## src/rtl/lsu_pkg.sv

```systemverilog
// lsu_pkg: op encodings, op classification helpers, FSM state encoding and lane widths
package lsu_pkg;
    localparam logic [3:0] OP_LB  = 4'b0000;
    localparam logic [3:0] OP_LH  = 4'b0001;
    localparam logic [3:0] OP_LW  = 4'b0010;
    localparam logic [3:0] OP_LBU = 4'b0100;
    localparam logic [3:0] OP_LHU = 4'b0101;
    localparam logic [3:0] OP_SB  = 4'b1000;
    localparam logic [3:0] OP_SH  = 4'b1001;
    localparam logic [3:0] OP_SW  = 4'b1010;
    localparam int BYTE_W = 8;
    localparam int HALF_W = 16;
    localparam int WORD_W = 32;
    typedef enum logic [1:0] {S_IDLE, S_ACCESS, S_MERGE, S_RESP} state_e;
    function automatic logic is_load(input logic [3:0] op);
        return op inside {OP_LB, OP_LH, OP_LW, OP_LBU, OP_LHU};
    endfunction
    function automatic logic is_store(input logic [3:0] op);
        return op inside {OP_SB, OP_SH, OP_SW};
    endfunction
    function automatic logic is_legal(input logic [3:0] op);
        return is_load(op) | is_store(op);
    endfunction
    function automatic logic is_misaligned(input logic [3:0] op, input logic [1:0] a);
        return (op inside {OP_LH, OP_LHU, OP_SH} && a[0]) || (op inside {OP_LW, OP_SW} && a != 2'b00);
    endfunction
endpackage

```

## src/rtl/lsu_mem_master_if.sv

```systemverilog
// lsu_mem_master_if: MEM-stage request/response handshake plus data RAM port
interface lsu_mem_master_if #(
    parameter int ADDRESS_SIZE  = 32,
    parameter int DATA_SIZE     = 32,
    parameter int RAM_ADDR_BITS = 8
);
    logic                     i_req_valid;
    logic                     o_req_ready;
    logic [3:0]               i_op;
    logic [ADDRESS_SIZE-1:0]  i_addr;
    logic [DATA_SIZE-1:0]     i_wdata;
    logic                     o_resp_valid;
    logic [DATA_SIZE-1:0]     o_rdata;
    logic                     o_exc;
    logic [RAM_ADDR_BITS-1:0] o_ram_addr;
    logic [DATA_SIZE-1:0]     o_ram_wdata;
    logic                     o_ram_w_enable;
    logic [DATA_SIZE-1:0]     i_ram_rdata;
    modport master (
        input  i_req_valid, i_op, i_addr, i_wdata, i_ram_rdata,
        output o_req_ready, o_resp_valid, o_rdata, o_exc, o_ram_addr, o_ram_wdata, o_ram_w_enable
    );
    modport slave (
        output i_req_valid, i_op, i_addr, i_wdata, i_ram_rdata,
        input  o_req_ready, o_resp_valid, o_rdata, o_exc, o_ram_addr, o_ram_wdata, o_ram_w_enable
    );
endinterface

```

## src/rtl/lsu_lane_merge.sv

```systemverilog
// lsu_lane_merge: little-endian lane extract/extend for loads and lane insert for SB/SH
module lsu_lane_merge
    import lsu_pkg::*;
(
    input  logic [3:0]        op,
    input  logic [1:0]        lane,
    input  logic [WORD_W-1:0] word,
    input  logic [WORD_W-1:0] wdata,
    output logic [WORD_W-1:0] load_ext,
    output logic [WORD_W-1:0] merged
);
    logic [4:0]        bsh;
    logic [4:0]        hsh;
    logic [BYTE_W-1:0] b;
    logic [HALF_W-1:0] h;
    always_comb begin
        bsh = {lane, 3'b000};
        hsh = {lane[1], 4'b0000};
        b = BYTE_W'(word >> bsh);
        h = HALF_W'(word >> hsh);
        load_ext = op == OP_LB  ? {{24{b[7]}}, b} :
                   op == OP_LBU ? {24'b0, b} :
                   op == OP_LH  ? {{16{h[15]}}, h} :
                   op == OP_LHU ? {16'b0, h} :
                   op == OP_LW  ? word : '0;
        merged = op == OP_SB ? (word & ~(32'hFF << bsh)) | ({24'b0, wdata[7:0]} << bsh) :
                 op == OP_SH ? (word & ~(32'hFFFF << hsh)) | ({16'b0, wdata[15:0]} << hsh) : wdata;
    end
endmodule

```

## src/rtl/lsu_mem_master.sv

```systemverilog
// lsu_mem_master: MIPS load/store initiator to a word RAM with RMW sub-word stores.
// Define LSU_MISALIGN_TRAP_EN to trap misaligned LH/LHU/SH/LW/SW instead of aligning down.
module lsu_mem_master
    import lsu_pkg::*;
#(
    parameter int ADDRESS_SIZE  = 32,
    parameter int DATA_SIZE     = 32,
    parameter int RAM_ADDR_BITS = 8
) (
    input logic clk,
    input logic rst,
    lsu_mem_master_if.master bus
);
    state_e                   st, st_nx;
    logic [3:0]               op_q;
    logic [RAM_ADDR_BITS+1:0] addr_q;
    logic [WORD_W-1:0]        wdata_q;
    logic [WORD_W-1:0]        data_q;
    logic                     exc_q;
    logic                     accept;
    logic                     trap_now;
    logic [WORD_W-1:0]        load_ext;
    logic [WORD_W-1:0]        merged;
    assign accept = bus.i_req_valid & bus.o_req_ready;
`ifdef LSU_MISALIGN_TRAP_EN
    assign trap_now = is_legal(bus.i_op) & is_misaligned(bus.i_op, bus.i_addr[1:0]);
`else
    assign trap_now = 1'b0;
`endif
    // MERGE works on the word captured in ACCESS; loads extend the live RAM word
    lsu_lane_merge u_lane (
        .op       (op_q),
        .lane     (addr_q[1:0]),
        .word     (st == S_MERGE ? data_q : bus.i_ram_rdata),
        .wdata    (wdata_q),
        .load_ext (load_ext),
        .merged   (merged)
    );
    always_ff @(posedge clk or posedge rst)
        if (rst) st <= S_IDLE;
        else     st <= st_nx;
    always_comb begin
        st_nx = st;
        case (st)
            S_IDLE:   if (accept) st_nx = trap_now ? S_RESP : S_ACCESS;
            S_ACCESS: st_nx = (op_q == OP_SB || op_q == OP_SH) ? S_MERGE : S_RESP;
            S_MERGE:  st_nx = S_RESP;
            default:  st_nx = S_IDLE;
        endcase
    end
    always_ff @(posedge clk or posedge rst)
        if (rst) begin
            op_q    <= '0;
            addr_q  <= '0;
            wdata_q <= '0;
            data_q  <= '0;
            exc_q   <= 1'b0;
        end else begin
            if (accept) begin
                op_q    <= bus.i_op;
                addr_q  <= bus.i_addr[RAM_ADDR_BITS+1:0];
                wdata_q <= bus.i_wdata;
                exc_q   <= ~is_legal(bus.i_op) | trap_now;
            end
            if (st == S_ACCESS) data_q <= is_load(op_q) ? load_ext : bus.i_ram_rdata;
        end
    always_comb begin
        bus.o_req_ready    = (st == S_IDLE) & ~rst;
        bus.o_resp_valid   = st == S_RESP;
        bus.o_exc          = (st == S_RESP) & exc_q;
        bus.o_rdata        = (st == S_RESP && is_load(op_q) && !exc_q) ? data_q : '0;
        bus.o_ram_w_enable = (st == S_ACCESS && op_q == OP_SW) || st == S_MERGE;
        bus.o_ram_wdata    = st == S_MERGE ? merged : (st == S_ACCESS && op_q == OP_SW) ? wdata_q : '0;
        bus.o_ram_addr     = ((st == S_ACCESS || st == S_MERGE) && is_legal(op_q)) ? addr_q[RAM_ADDR_BITS+1:2] : '0;
    end
endmodule
```

## src/flat_wrapper.sv

```systemverilog
// flat-port wrapper written by rule: the top's interface ports become plain ports
module lsu_mem_master_flat import lsu_pkg::*;
#(
    parameter int ADDRESS_SIZE  = 32,
    parameter int DATA_SIZE     = 32,
    parameter int RAM_ADDR_BITS = 8
)
  (clk, rst, bus_i_req_valid, bus_i_op, bus_i_addr, bus_i_wdata, bus_i_ram_rdata, bus_o_req_ready, bus_o_resp_valid, bus_o_rdata, bus_o_exc, bus_o_ram_addr, bus_o_ram_wdata, bus_o_ram_w_enable);
  lsu_mem_master_if #(.ADDRESS_SIZE(ADDRESS_SIZE), .DATA_SIZE(DATA_SIZE), .RAM_ADDR_BITS(RAM_ADDR_BITS)) bus_i ();
  input logic clk;
  input logic rst;
  input wire logic [$bits(bus_i.i_req_valid)-1:0] bus_i_req_valid;
  input wire logic [$bits(bus_i.i_op)-1:0] bus_i_op;
  input wire logic [$bits(bus_i.i_addr)-1:0] bus_i_addr;
  input wire logic [$bits(bus_i.i_wdata)-1:0] bus_i_wdata;
  input wire logic [$bits(bus_i.i_ram_rdata)-1:0] bus_i_ram_rdata;
  output wire logic [$bits(bus_i.o_req_ready)-1:0] bus_o_req_ready;
  output wire logic [$bits(bus_i.o_resp_valid)-1:0] bus_o_resp_valid;
  output wire logic [$bits(bus_i.o_rdata)-1:0] bus_o_rdata;
  output wire logic [$bits(bus_i.o_exc)-1:0] bus_o_exc;
  output wire logic [$bits(bus_i.o_ram_addr)-1:0] bus_o_ram_addr;
  output wire logic [$bits(bus_i.o_ram_wdata)-1:0] bus_o_ram_wdata;
  output wire logic [$bits(bus_i.o_ram_w_enable)-1:0] bus_o_ram_w_enable;
  assign bus_i.i_req_valid = bus_i_req_valid;
  assign bus_i.i_op = bus_i_op;
  assign bus_i.i_addr = bus_i_addr;
  assign bus_i.i_wdata = bus_i_wdata;
  assign bus_i.i_ram_rdata = bus_i_ram_rdata;
  assign bus_o_req_ready = bus_i.o_req_ready;
  assign bus_o_resp_valid = bus_i.o_resp_valid;
  assign bus_o_rdata = bus_i.o_rdata;
  assign bus_o_exc = bus_i.o_exc;
  assign bus_o_ram_addr = bus_i.o_ram_addr;
  assign bus_o_ram_wdata = bus_i.o_ram_wdata;
  assign bus_o_ram_w_enable = bus_i.o_ram_w_enable;
  lsu_mem_master #(.ADDRESS_SIZE(ADDRESS_SIZE), .DATA_SIZE(DATA_SIZE), .RAM_ADDR_BITS(RAM_ADDR_BITS)) u_core (.clk(clk), .rst(rst), .bus(bus_i));
endmodule
```

## config.mk

```make
export PLATFORM = asap7
export DESIGN_NAME = lsu_mem_master_flat
export DESIGN_NICKNAME = d
export VERILOG_FILES = /design/src/rtl/lsu_pkg.sv /design/src/rtl/lsu_mem_master_if.sv /design/src/rtl/lsu_lane_merge.sv /design/src/rtl/lsu_mem_master.sv /design/src/flat_wrapper.sv
export SDC_FILE = /design/constraint.sdc
export NUM_CORES = 1
export LEC_CHECK = 0
export BUFFER_PORTS_ARGS = -buffer_cell BUFx2_ASAP7_75t_R
export CAP_MARGIN = 20
export CORE_MARGIN = 1.2
export CORE_UTILIZATION = 40
export CORNER = TC
export DETAILED_ROUTE_END_ITERATION = 8
export SLEW_MARGIN = 20
export SYNTH_ARGS = -nofsm -noshare
export SYNTH_HDL_FRONTEND = slang
export SYNTH_SLANG_ARGS = --single-unit
```

## constraint.sdc

```tcl
# times in ps, capacitances in fF
create_clock -name clk -period 500 [get_ports clk]
set_input_delay 50 -clock clk [delete_from_list [all_inputs] [get_ports clk]]
set_output_delay 50 -clock clk [all_outputs]
set_load 0.5 [all_outputs]
```

== Word-level counts from Yosys, hierarchy flattened ==
Index checks and enable logic that the tools add are counted.
Widths: inputs -> output; s select.

* Register bits: 81
* Output and inout bits: 76

* Shift operators: 6
* Reduce and logical (&&, ||, !) cells: 15
* Multiplexer cells: 16
* Bitwise operators: 13
* Equality and inequality tests: 18

{| class="wikitable"
|+ Operators by type and width
! operator !! number
|-
| $mux 32 || 12
|-
| $and 32x32->32 || 2
|-
| $not 32->32 || 2
|-
| $or 32x32->32 || 2
|-
| $shl 16x5->32 || 1
|-
| $shl 16x5->32 const A || 1
|-
| $shl 8x5->32 || 1
|-
| $shl 8x5->32 const A || 1
|-
| $shr 32x5->16 || 1
|-
| $shr 32x5->8 || 1
|-
| $eq 4x4->1 const B || 6
|-
| $eq 4x3->1 const B || 4
|-
| $reduce_bool 5->1 || 2
|-
| $eq 4x1->1 const B || 2
|-
| $eq 4x2->1 const B || 2
|-
| $logic_not 4->1 || 2
|-
| $mux 8 || 1
|-
| $pmux 2 s3 || 1
|-
| $reduce_bool 3->1 || 2
|-
| $eq 2x2->1 const B || 2
|-
| $logic_and 1x1->1 || 4
|-
| $and 1x1->1 || 3
|-
| $logic_or 1x1->1 || 3
|-
| $eq 2x1->1 const B || 1
|-
| other kinds (7) || 9
|}

== Longest topological paths before layout ==
Gate-level depths: netlist of the first run.

* Depth after elaboration: 8
* Gate-level depth with buffers: 8
* Depth with buffers taken out: 6

== Cells and area by module ==
A second synthesis of the first run with hierarchy kept.

* Cell total of the unflattened synthesis: 822
* Area total of the unflattened synthesis: 105.078 sq um

{| class="wikitable"
|+ Modules (own cells, without submodules)
! module !! seq. area each (sq um) !! instances !! cells an instance !! area each (sq um)
|-
| lsu_mem_master || 30.705 || 1 || 549 || 75.787
|-
| lsu_lane_merge || 0.000 || 1 || 273 || 29.291
|}

== Worst setup path before layout of the first run ==
OpenSTA, ideal clock, no wires.

* Path kind: input-to-reg
* Start: in rst
* End: reg u_core.addr_q[0]
* Path buffers: 2
* Setup slack: 24.3 ps
* Cell stages on the path: 6
* Arrival: 467.3 ps
* Path through: INVx1 AND3x1 NAND2x1 BUFx3 BUFx2 OA21x2

* Longest elaborated chain between the ends: 3

{| class="wikitable"
|+ RTL lines
! element !! RTL line !! source
|-
| start: declaration || flat_wrapper.sv:11 || <nowiki>input logic rst;</nowiki>
|-
| $not 1->1 || lsu_mem_master.sv:68 || <nowiki>bus.o_req_ready = (st == S_IDLE) & ~rst;</nowiki>
|-
| $and 1x1->1 || lsu_mem_master.sv:68 ||
|-
| $and 1x1->1 || lsu_mem_master.sv:24 || <nowiki>assign accept = bus.i_req_valid & bus.o_req_ready;</nowiki>
|-
| end signal: assignment || lsu_mem_master.sv:61 || <nowiki>addr_q <= bus.i_addr[RAM_ADDR_BITS+1:0];</nowiki>
|-
| end: declaration || lsu_mem_master.sv:16 || <nowiki>logic [RAM_ADDR_BITS+1:0] addr_q;</nowiki>
|}

Every way passes these cells.
A chain may end at the register's enable or synchronous reset.

== Worst setup path after layout of the first run ==
* Start: reg u_core.addr_q[1]
* End: out bus_o_ram_wdata[12]

* Longest elaborated chain between the ends: 7

{| class="wikitable"
|+ RTL lines
! element !! RTL line !! source
|-
| $shl 16x5->32 || lsu_lane_merge.sv:27 || <nowiki>op == OP_SH ? (word & ~(32'hFFFF << hsh)) | ({16'b0, wdata[15:0]} << hsh) : wdata;</nowiki>
|-
| $not 32->32 || lsu_lane_merge.sv:27 ||
|-
| $and 32x32->32 || lsu_lane_merge.sv:27 ||
|-
| $or 32x32->32 || lsu_lane_merge.sv:27 ||
|-
| $mux 32 || lsu_lane_merge.sv:27 ||
|-
| $mux 32 * || lsu_lane_merge.sv:26 || <nowiki>merged = op == OP_SB ? (word & ~(32'hFF << bsh)) | ({24'b0, wdata[7:0]} << bsh) :</nowiki>
|-
| $mux 32 * || lsu_mem_master.sv:73 || <nowiki>bus.o_ram_wdata = st == S_MERGE ? merged : (st == S_ACCESS && op_q == OP_SW) ? wdata_q : '0;</nowiki>
|-
| end: declaration || flat_wrapper.sv:22 || <nowiki>output wire logic [$bits(bus_i.o_ram_wdata)-1:0] bus_o_ram_wdata;</nowiki>
|}

Mark *: on every way between the ends. The rest lies on a longest branch, timed or not.

==> run metrics, run 1 <==
drt first pass iters 5; Crit Path Class reg2out; via count 8,174; gpl congestion a little over 0.6; CTS Root Cell BUFx4; RSZ-0062 raised after global routing false; Pwr Total 0.00155 W; Row Count 55; Final Cycle Share 97.0%; cts bufs inserted 9; area share of and/or/nand/nor cells after synthesis 21.0%; power density cells 14,000 mW/mm2; die area 309 um2; post-synthesis sequential area ratio 33.3%; Worst-Skew Late Latency 66 ps; largest net degree at the start of global routing 68; hold path startpoint bus_i_wdata[22]; M2 Wirelength 1.09 mm; sw frac between 40% and 50%; clk sinks 81; family with the most delay on the worst path simple AND/OR/NAND/NOR gates; startpoint types flip-flop; routed len/inst 2.61 um; dpl hpwl just over 2 mm; most common cell after layout, fill and taps aside BUFx2; first-pass GRT wire length 4.03 mm; Pins Over Slew Limit 0; most frequent cells in the layout BUFx2, AO21x1, OA21x2, DFFASRHQNx1, TIEHIx1; Yosys top cell by area DFFASRHQNx1; Total Wirelength 2.76 mm; share of layout cells above drive strength 1 40.1%; status completed; Synth Instances 713; vias in the first global route just over 7,000; Compound-Gate Fraction of Synth Area ~38%; port bufs 156; Worst-Margin Slew 214 ps; mapped cell area 92.3 um2; Worst Hold Class in2reg; largest family of logic cells by synthesized area compound AO/OA/AOI/OAI gates; # nets final 1,046; Detail Route Antenna Nets 0; CP Max Fanout 16; Worst EP arrival 435 ps; Setup Viol. Count Final 0; Fmax achieved 2060 MHz; Synth Area per Inst 0.129 um2; sequential power share about 31%; Synth async-reset ratio 100%; CP max-delay cell DFFASRHQNx1; post-synth top area share 33.3%; die width 17.6 um; # diodes 0; max capacitance violation total 0; CTS tree done; post-synthesis xor/xnor area fraction 0%; ys flop type DFFASRHQNx1; Slew HR around a third; worst path bufs/invs 2; min Tclk post-route 485 ps; leakage a little over 80 nW; YS warnings 1; vias per cell about 7.7; wire length on M3 about 1.3 mm; DRT iter0 DRCs 241; CP required 450 ps; clock group share of total power under 10%; clock transition at the registers of the reported paths 27 ps; r2r endpoint u_core.data_q[31]$_DFFE_PP0P_; #FFs+latches synth 81; VDD IR max 3.43 mV; Ports 179; Int Pwr between 0.0008 and 0.0009 W; Cell variety after synth 31; Critical R2R Launch u_core.addr_q[1]$_DFFE_PP0P_; DR WL M4 298 um; Critical Path, Cell by Cell INVx1 -> AND3x1 -> OR2x2 -> AO221x1 -> OAI21x1 -> BUFx2; gr ovfl total 0; area grow syn2layout 19.7%; remaining routing DRC violations 0; Hold Path End u_core.wdata_q[22]$_DFFE_PP0P_; Final Hold Vio Count 0; clk buf depth 2; slowest cell delay on critical path 95 ps; All-Layer GR Usage 10.5%; Crit. End Element output pin; synth top area cells DFFASRHQNx1, OA21x2, AO21x1; Comb power frac a little over 60%; Placeable Area ~220 um2; adder-cell share of the synthesized area 0%; hold path cells 2; final setup skew 5.35 ps; die height 17.6 um; Starting Density 41.1%; Worst Reg-to-Reg Cells 6; reg2reg setup slack 110 ps; setup TNS 0 ps; H-Tree Depth 3; P_sw ~0.00070 W
-- cell families (layout without fill, tap and decap cells) --
logic type | count (synthesis) | in the layout
AND/OR/NAND/NOR | 219 | 219
AO/OA/AOI/OAI | 308 | 308
flip-flops | 81 | 81
other | 1 | 81
buffers and inverters | 104 | 257
-- what timing repair did --
item                                    CTS  global route
setup buffers                             0             2
gates resized for setup                   0             0
hold buffers                              1            25
endpoints found under the setup margin    0             8
hold endpoints to repair                 14            25
-- metal layers --
layer	part of all wire, %	track usage [%]
M2	40	25.5
M3	46	20.0
M4	11	3.13
M5	3.3	2.89
M6	0	0
M7	0	0
-- through the flow --
stage          worst slack, ps  cells  cell area (um2)  hold slack (ps)  util (%)
3_5_place_dp              92.8   1014              107             67.5      47.7
3_3_place_gp              92.9   1014              107             67.2      47.7
5_1_grt                   3.21   1056              111           0.0929      49.2
2_1_floorplan             24.3    793             95.8             60.7         -
4_1_cts                   17.4   1029              109            0.370      48.3
6_report                  15.0   1056              111             3.36      49.2
-- cell usage after synthesis, types with 2 or more instances --
master,number
OR4x1,2
DFFASRHQNx1,81
OR3x1,22
BUFx3,15
OR2x2,7
NOR2x1,55
AND2x2,18
INVx1,41
NAND2x2,2
AO221x1,26
AO22x1,14
AOI21x1,6
OAI22x1,29
OA31x2,4
OAI21x1,12
AND3x1,43
INVx2,3
NAND2x1,68
OA22x2,25
AO21x1,85
AO222x2,3
OA21x2,82
OA211x2,19
BUFx2,43
BUFx6f,2
-- sequential cells by signal (all words and copies together) (netlist names) --
signal          flops
u_core.data_q      32
u_core.wdata_q     32
u_core.op_q         4
u_core.addr_q      10
u_core.exc_q        1
u_core.st           2
-- power by group through the flow --
stage          clock (W)  combinational (W)  sequential, W
2_1_floorplan          0           0.000811       0.000443
3_3_place_gp           0           0.000942       0.000487
3_5_place_dp           0           0.000944       0.000487
4_1_cts         0.000110           0.000947       0.000481
5_1_grt         0.000115            0.00100       0.000487
6_report        0.000108           0.000961       0.000480
-- worst max path at each step --
stage / from / endpoint / slack, ps / depth (start not counted)
after detailed placement: u_core.addr_q[1]$_DFFE_PP0P_ / bus_o_ram_wdata[12] / 93 / 6
after global routing: u_core.addr_q[1]$_DFFE_PP0P_ / bus_o_ram_wdata[12] / 3 / 6
after CTS: u_core.st[0]$_DFFE_PP0P_ / bus_o_ram_addr[4] / 17 / 7
after global placement: u_core.addr_q[1]$_DFFE_PP0P_ / bus_o_ram_wdata[12] / 93 / 6
final: u_core.addr_q[1]$_DFFE_PP0P_ / bus_o_ram_wdata[12] / 15 / 6
after floorplan: rst / u_core.addr_q[0]$_DFFE_PP0P_ / 24 / 6
-- area by class of cell --
class                      count  area (um2)
fill                        1311         114
timing repair buffer         199        14.9
inverter                      44        1.98
clock buffer                   9       0.919
sequential                    81        30.7
tap                          110        3.21
clock inverter                 5       0.408
multi-input combinational    527        54.9
tie                           81        3.54
(Power assumes the default switching activity.)
==> run 2, diff against run 1 <==
CELL_PAD_IN_SITES_DETAIL_PLACEMENT = 0   (was not set)
CELL_PAD_IN_SITES_GLOBAL_PLACEMENT = 1   (was not set)
GPL_TIMING_DRIVEN = 0   (was not set)
PLACE_DENSITY_LB_ADDON = 0.1   (was not set)
SYNTH_HIERARCHICAL = 1   (was not set)
SYNTH_MINIMUM_KEEP_SIZE = 0   (was not set)
==> run 2 against run 1 <==
Net effect: via count up 18%; first-iteration DRC count rose by 69%; largest cell class unchanged; routed wire length grew 18%; non-clock buffer count up 58; combinational power increased by 25%; critical endpoint is now bus_o_ram_wdata[28]; cell count is 14% higher; worst hold slack better by 2.2 ps; critical path depth is 3 higher; clock power increased by 15%; clock skew grew 0.35 ps; sequential power shrank 18%; sequential share of layout area is 3.5 points lower.
==> run metrics, run 2 <==
post-synthesis xor/xnor area fraction 0.167% (+0.17 points); Worst-Skew Late Latency 69 ps (+3 ps); M2 usage 25.4% (-0.091 points); status completed; Yosys top cell by area DFFASRHQNx1; #FFs+latches synth 81 (unchanged); Row Count 59 (+7.3%); RSZ-0062 raised after global routing false; CTS tree done; Synth async-reset ratio 100% (unchanged); most frequent cells in the layout BUFx2, AO21x1, INVx1, DFFASRHQNx1, TIEHIx1; Crit Path Class reg2out; post-synth top area share 29.2% (-4.0 points); Cell variety after synth 40 (+29%); adder-cell share of the synthesized area 0% (unchanged); H-Tree Depth 3 (unchanged); M4 usage 2.50% (-0.64 points); Worst EP arrival 434 ps (about the same); share of layout cells above drive strength 1 46.0% (+5.9 points); wire length on M3 1.60 mm (+25%); Synth Area per Inst 0.128 um2 (-1.3%); Slew HR 72.0% (+39 points); Synth Instances 822 (+15%); YS warnings 34 (+33); die width 18.6 um (+5.8%); Detail Route Antenna Nets 0 (unchanged); VDD IR max 3.77 mV (+10%); Worst Hold Class in2reg; # nets final 1,179 (+13%); post-route setup slack 16.1 ps (+1.09 ps); largest net degree at the start of global routing 34 (-50%); M3 GRT Util 22.6% (+2.6 points); ys flop type DFFASRHQNx1; die area 346 um2 (+12%); CP required 450 ps (about the same); Placement Setup Slack 18.3 ps (-74.5 ps); Starting Density 40.9% (-0.26 points); drt first pass iters 4 (-1); DRT iter0 DRCs 408 (+69%); Worst Hold Slack 5.53 ps (+2.18 ps); Top Registers u_core/data_q (32), u_core/wdata_q (32), u_core/addr_q (10); DR WL M4 272 um (-8.7%); Compound-Gate Fraction of Synth Area 33.2% (-5.3 points); die height 18.6 um (+5.8%); post-synthesis sequential area ratio 29.2% (-4.0 points); Final Cycle Share 96.8% (-0.22 points); area grow syn2layout 20.2%; via count 9,622 (+18%); max capacitance violation total 0 (unchanged); clock transition at the registers of the reported paths 32 ps (+4 ps); routed len/inst 2.72 um (+4.1%); leakage 97.0 nW (+20%); # diodes 0 (unchanged); CP Max Fanout 10 (-6); clk buf depth 2 (unchanged); Most Crowded Layer GR M2; Crit. End Element output pin; remaining routing DRC violations 0 (unchanged); Post-synth top cells AO21x1, INVx1, DFFASRHQNx1; setup TNS 0 ps (unchanged); min Tclk post-route 484 ps (-1.09 ps); area share of and/or/nand/nor cells after synthesis 25.3% (+4.4 points); power density cells 13,600 mW/mm2 (-2.9%); M2 Wirelength 1.25 mm (+15%); All-Layer GR Usage 11.1% (+0.60 points); synth top area cells DFFASRHQNx1, AO21x1, OA21x2; Worst-Margin Slew 89.6 ps (-125 ps); most common cell after layout, fill and taps aside BUFx2; Ports 179 (unchanged); fillers 1,560 (+19%); Total Wirelength 3.26 mm (+18%); first-pass GRT wire length 4.81 mm (+19%); Final Hold Vio Count 0 (unchanged); dpl hpwl 2.59 mm (+28%); final setup skew 5.71 ps (+0.355 ps); most common cell in the netlist AO21x1; Fmax achieved 2070 MHz (+0.23%); mapped cell area 105 um2 (+14%); Pins Over Slew Limit 0 (unchanged); startpoint types flip-flop; vias per cell 8.03 (+3.7%); largest family of logic cells by synthesized area compound AO/OA/AOI/OAI gates; gr ovfl total 0 (unchanged); vias in the first global route 8,506 (+19%); Placeable Area 257 um2 (+15%); cts bufs inserted 9 (unchanged); port bufs 156 (unchanged); Setup Viol. Count Final 0 (unchanged); gpl congestion 0.606 (-0.54%); CTS Root Cell BUFx4; clk sinks 81 (unchanged)
-- run 2: path summary, 6_finish.rpt --
path                                                start  cells past startpoint                             end  slack [ps]
min                                    bus_i_ram_rdata[6]                      2    u_core/data_q[6]$_DFFE_PP0P_           6
max                              u_core/st[1]$_DFFE_PP0P_                      9             bus_o_ram_wdata[28]          16
min reg2reg                u_core/wdata_q[22]$_DFFE_PP0P_                      2  u_core/wdata_q[22]$_DFFE_PP0P_          74
max in group asynchronous                             rst                      4   u_core/data_q[26]$_DFFE_PP0P_         402
max reg2reg                      u_core/st[1]$_DFFE_PP0P_                     11   u_core/data_q[29]$_DFFE_PP0P_          24
min in group asynchronous                             rst                      3    u_core/addr_q[9]$_DFFE_PP0P_          13
-- run 2: stage by stage --
step | power [W] | utilization (%) | instances | cell area [um2]
after floorplan | 0.00135 | - | 902 | 109
after global placement | 0.00158 | 48.0 | 1176 | 123
after detailed placement | 0.00159 | 48.2 | 1178 | 124
after CTS | 0.00171 | 49.0 | 1195 | 126
after global routing | 0.00178 | 49.1 | 1199 | 126
final | 0.00172 | 49.1 | 1199 | 126
-- run 2: final cells by class --
class	count	area, um2	area share, %
multi-input combinational	552	61.6	48.8
sequential	81	30.7	24.3
timing repair buffer	163	12.4	9.81
buffer	94	8.47	6.71
inverter	94	4.24	3.36
tie	81	3.54	2.80
tap	118	3.44	2.72
clock inverter	7	0.977	0.773
clock buffer	9	0.919	0.727
-- run 2: report_power, final --
| part | switching (W) | internal (W) |
|---|---|---|
| Clock | 0.0000819 | 0.0000420 |
| Sequential | 0.0000664 | 0.000327 |
| Combinational | 0.000630 | 0.000574 |
| Total | 0.000778 | 0.000943 |
-- run 2: critical path, stage by stage, from the launching register on --
cell and delay, ps:
DFFASRHQNx1 86, INVx2 32, NAND2x1 25, BUFx2 38
AO21x1 45, AO21x1 31, OA221x2 31, AO21x1 22
AO32x1 32, BUFx2 21
-- run 2: kinds of logic (layout without fill, tap and decap cells) --
kind of cell / Yosys count / count (layout)
AOI/OAI and AO/OA: 288 / 288
and+or+nand+nor: 263 / 263
buffers and inverters: 188 / 367
DFF: 81 / 81
other: 1 / 81
xor gates and xnor gates: 1 / 1
-- run 2: routing by layer --
layer / part of all wire [%] / vias up
M2: 38 / 5333
M4: 8.4 / 123
M1: - / 3517
M5: 4.2 / 0
M7: 0 / -
M3: 49 / 649
M6: 0 / 0
-- run 2: repair_timing --
action | CTS | global route
endpoints found under the hold margin | 19 | 3
resized for setup | 0 | 1
setup buffers | 0 | 1
hold buffers | 1 | 3
endpoints found under the setup margin | 0 | 23
==> run 3, diff against run 2 <==
SYNTH_HIERARCHICAL = not set   (was 1)
SYNTH_MINIMUM_KEEP_SIZE = not set   (was 0)
==> run 3 against run 2 <==
Net effect: sequential power is 20% higher; power is 5.1% lower; flip-flop and latch count stayed put; maximum frequency is 8.5% higher; register-to-register slack better by 150 ps; setup slack better by 38 ps; clock skew is 1.1 ps lower; final area is 8.1% lower; utilization is 2.6 points higher; critical path depth is 1 lower; first-iteration DRC count is 46% lower.
==> run metrics, run 3 (same netlist as run 1, synthesis figures left out) <==
clk sinks 81 (unchanged); area grow syn2layout 25.7%; post-CTS sizing 0 (unchanged); final setup skew 4.60 ps (-1.11 ps); Crit. End Element output pin; CP required 450 ps (about the same); RSZ-0062 raised after global routing false; Crit Path Class reg2out; Worst Hold Class in2reg; Most Crowded Layer GR M2; M2 Wirelength 1.19 mm (-5.0%); most common cell after layout, fill and taps aside BUFx2; Detail Route Antenna Nets 0 (unchanged); Fmax achieved 2240 MHz (+8.5%); remaining routing DRC violations 0 (unchanged); Pwr Total 0.00163 W (-5.1%); CTS Root Cell BUFx4; max capacitance violation total 0 (unchanged); clock transition at the registers of the reported paths 30 ps (-2 ps); dpl hpwl 2.39 mm (-7.6%); startpoint types flip-flop; clk buf depth 2 (unchanged); CP Max Fanout 10 (unchanged); die width 17.6 um (-5.5%); Slew HR 64.1% (-7.9 points); Starting Density 41.1% (+0.26 points); Final Cell Area 116 um2 (-8.1%); Non-Filler Instances 1,118 (-6.8%); CTS tree done; most frequent cells in the layout BUFx2, AO21x1, OA21x2, DFFASRHQNx1, TIEHIx1; min Tclk post-route 446 ps (-37.9 ps); Placeable Area 225 um2 (-13%); post-CTS setup buffer count 0 (unchanged); cts bufs inserted 9 (unchanged); # diodes 0 (unchanged); gr ovfl total 0 (unchanged); Worst-Skew Late Latency 67 ps (-2 ps); Worst EP arrival 396 ps (-38 ps); Ports 179 (unchanged); VDD IR max 3.19 mV (-15%); r2r endpoint u_core.wdata_q[15]$_DFFE_PP0P_; die area 309 um2 (-11%); Setup Viol. Count Final 0 (unchanged); Critical R2R Launch u_core.st[0]$_DFFE_PP0P_; reg2reg setup slack 175 ps (+152 ps); first-pass GRT wire length 4.48 mm (-6.9%); Final Cycle Share 89.2% (-7.6 points); wire length on M3 1.51 mm (-5.4%); Critical Path Start u_core.st[0]$_DFFE_PP0P_; post-route setup slack 54.0 ps (+37.9 ps); Worst Setup EP bus_o_ram_wdata[30]; setup TNS 0 ps (unchanged); M3 GRT Util 24.3% (+1.6 points); M2 usage 27.2% (+1.8 points); DRT iter0 DRCs 221 (-46%); leakage 88.1 nW (-9.2%); port bufs 155 (-0.64%); hold path startpoint bus_i_op[3]; power density cells 14,100 mW/mm2 (+3.3%); hold_buf cts 22 (+21); # nets final 1,106 (-6.2%); DR WL M4 315 um (+16%); vias in the first global route 7,506 (-12%); DP Cell Count 1,060 (-10%); Placement Setup Slack 134 ps (+116 ps); placed cell area 111 um2 (-11%); Top Registers u_core.data_q (32), u_core.wdata_q (32), u_core.addr_q (10); status completed; Total Wirelength 3.12 mm (-4.2%); M4 usage 4.12% (+1.6 points); fillers 1,350 (-13%); routed len/inst 2.79 um (+2.7%); Worst Reg-to-Reg Cells 7 (-4); Worst-Margin Slew 115 ps (+25.2 ps); Row Count 55 (-6.8%); drt first pass iters 5 (+1); Final Hold Vio Count 0 (unchanged); die height 17.6 um (-5.5%); vias per cell 7.59 (-5.5%); H-Tree Depth 3 (unchanged); All-Layer GR Usage 11.9% (+0.85 points); share of layout cells above drive strength 1 43.8% (-2.2 points); via count 8,481 (-12%); Pins Over Slew Limit 0 (unchanged); gpl congestion 0.621 (+2.4%); largest net degree at the start of global routing 34 (unchanged)
## run 3: metal layers
layer | part of all wire, % | up-vias
M1 | - | 3074
M6 | 0 | 0
M7 | 0 | -
M5 | 3.5 | 2
M3 | 48 | 593
M2 | 38 | 4699
M4 | 10 | 113
## run 3: power breakdown
group,switching (W),internal [W],leakage [nW],total (W)
Combinational,0.000523,0.000505,70.6,0.00103
Clock,0.0000804,0.0000546,2.33,0.000135
Sequential,0.000130,0.000341,15.2,0.000471
## run 3: worst min path at each step
stage,endpoint,slack [ps],cells after the start
CTS,u_core.wdata_q[23]$_DFFE_PP0P_,0.02,2
floorplan,u_core.addr_q[0]$_DFFE_PP0P_,61,1
finish,u_core.op_q[3]$_DFFE_PP0P_,3,2
detailed placement,u_core.addr_q[8]$_DFFE_PP0P_,73,2
global placement,u_core.addr_q[9]$_DFFE_PP0P_,73,2
global route,u_core.op_q[0]$_DFFE_PP0P_,0.2,2
## run 3: critical path, stage by stage, from the launching register on
cell         delay, ps
DFFASRHQNx1         69
BUFx3               35
NAND2x2             28
BUFx2               46
BUFx3               36
BUFx2               47
AO21x1              28
OAI22x1             13
BUFx2               22
## run 3: cell type report
class	count	area, um2	area share (%)
flip-flops and latches	81	30.7	26.5
clock inverters	5	0.773	0.666
tie cells	81	3.54	3.05
well taps	110	3.21	2.76
inverters	44	2.00	1.72
plain buffers	60	4.74	4.08
repair buffers	199	14.9	12.9
multi-input cells	527	54.9	47.3
clock buffers	11	1.30	1.12
## run 3: metrics by stage
stage,hold slack (ps),utilization (%)
floorplan,60.7,-
global placement,73.2,49.1
detailed placement,72.6,49.4
CTS,0.0215,51.0
global route,0.189,51.7
finish,2.74,51.7
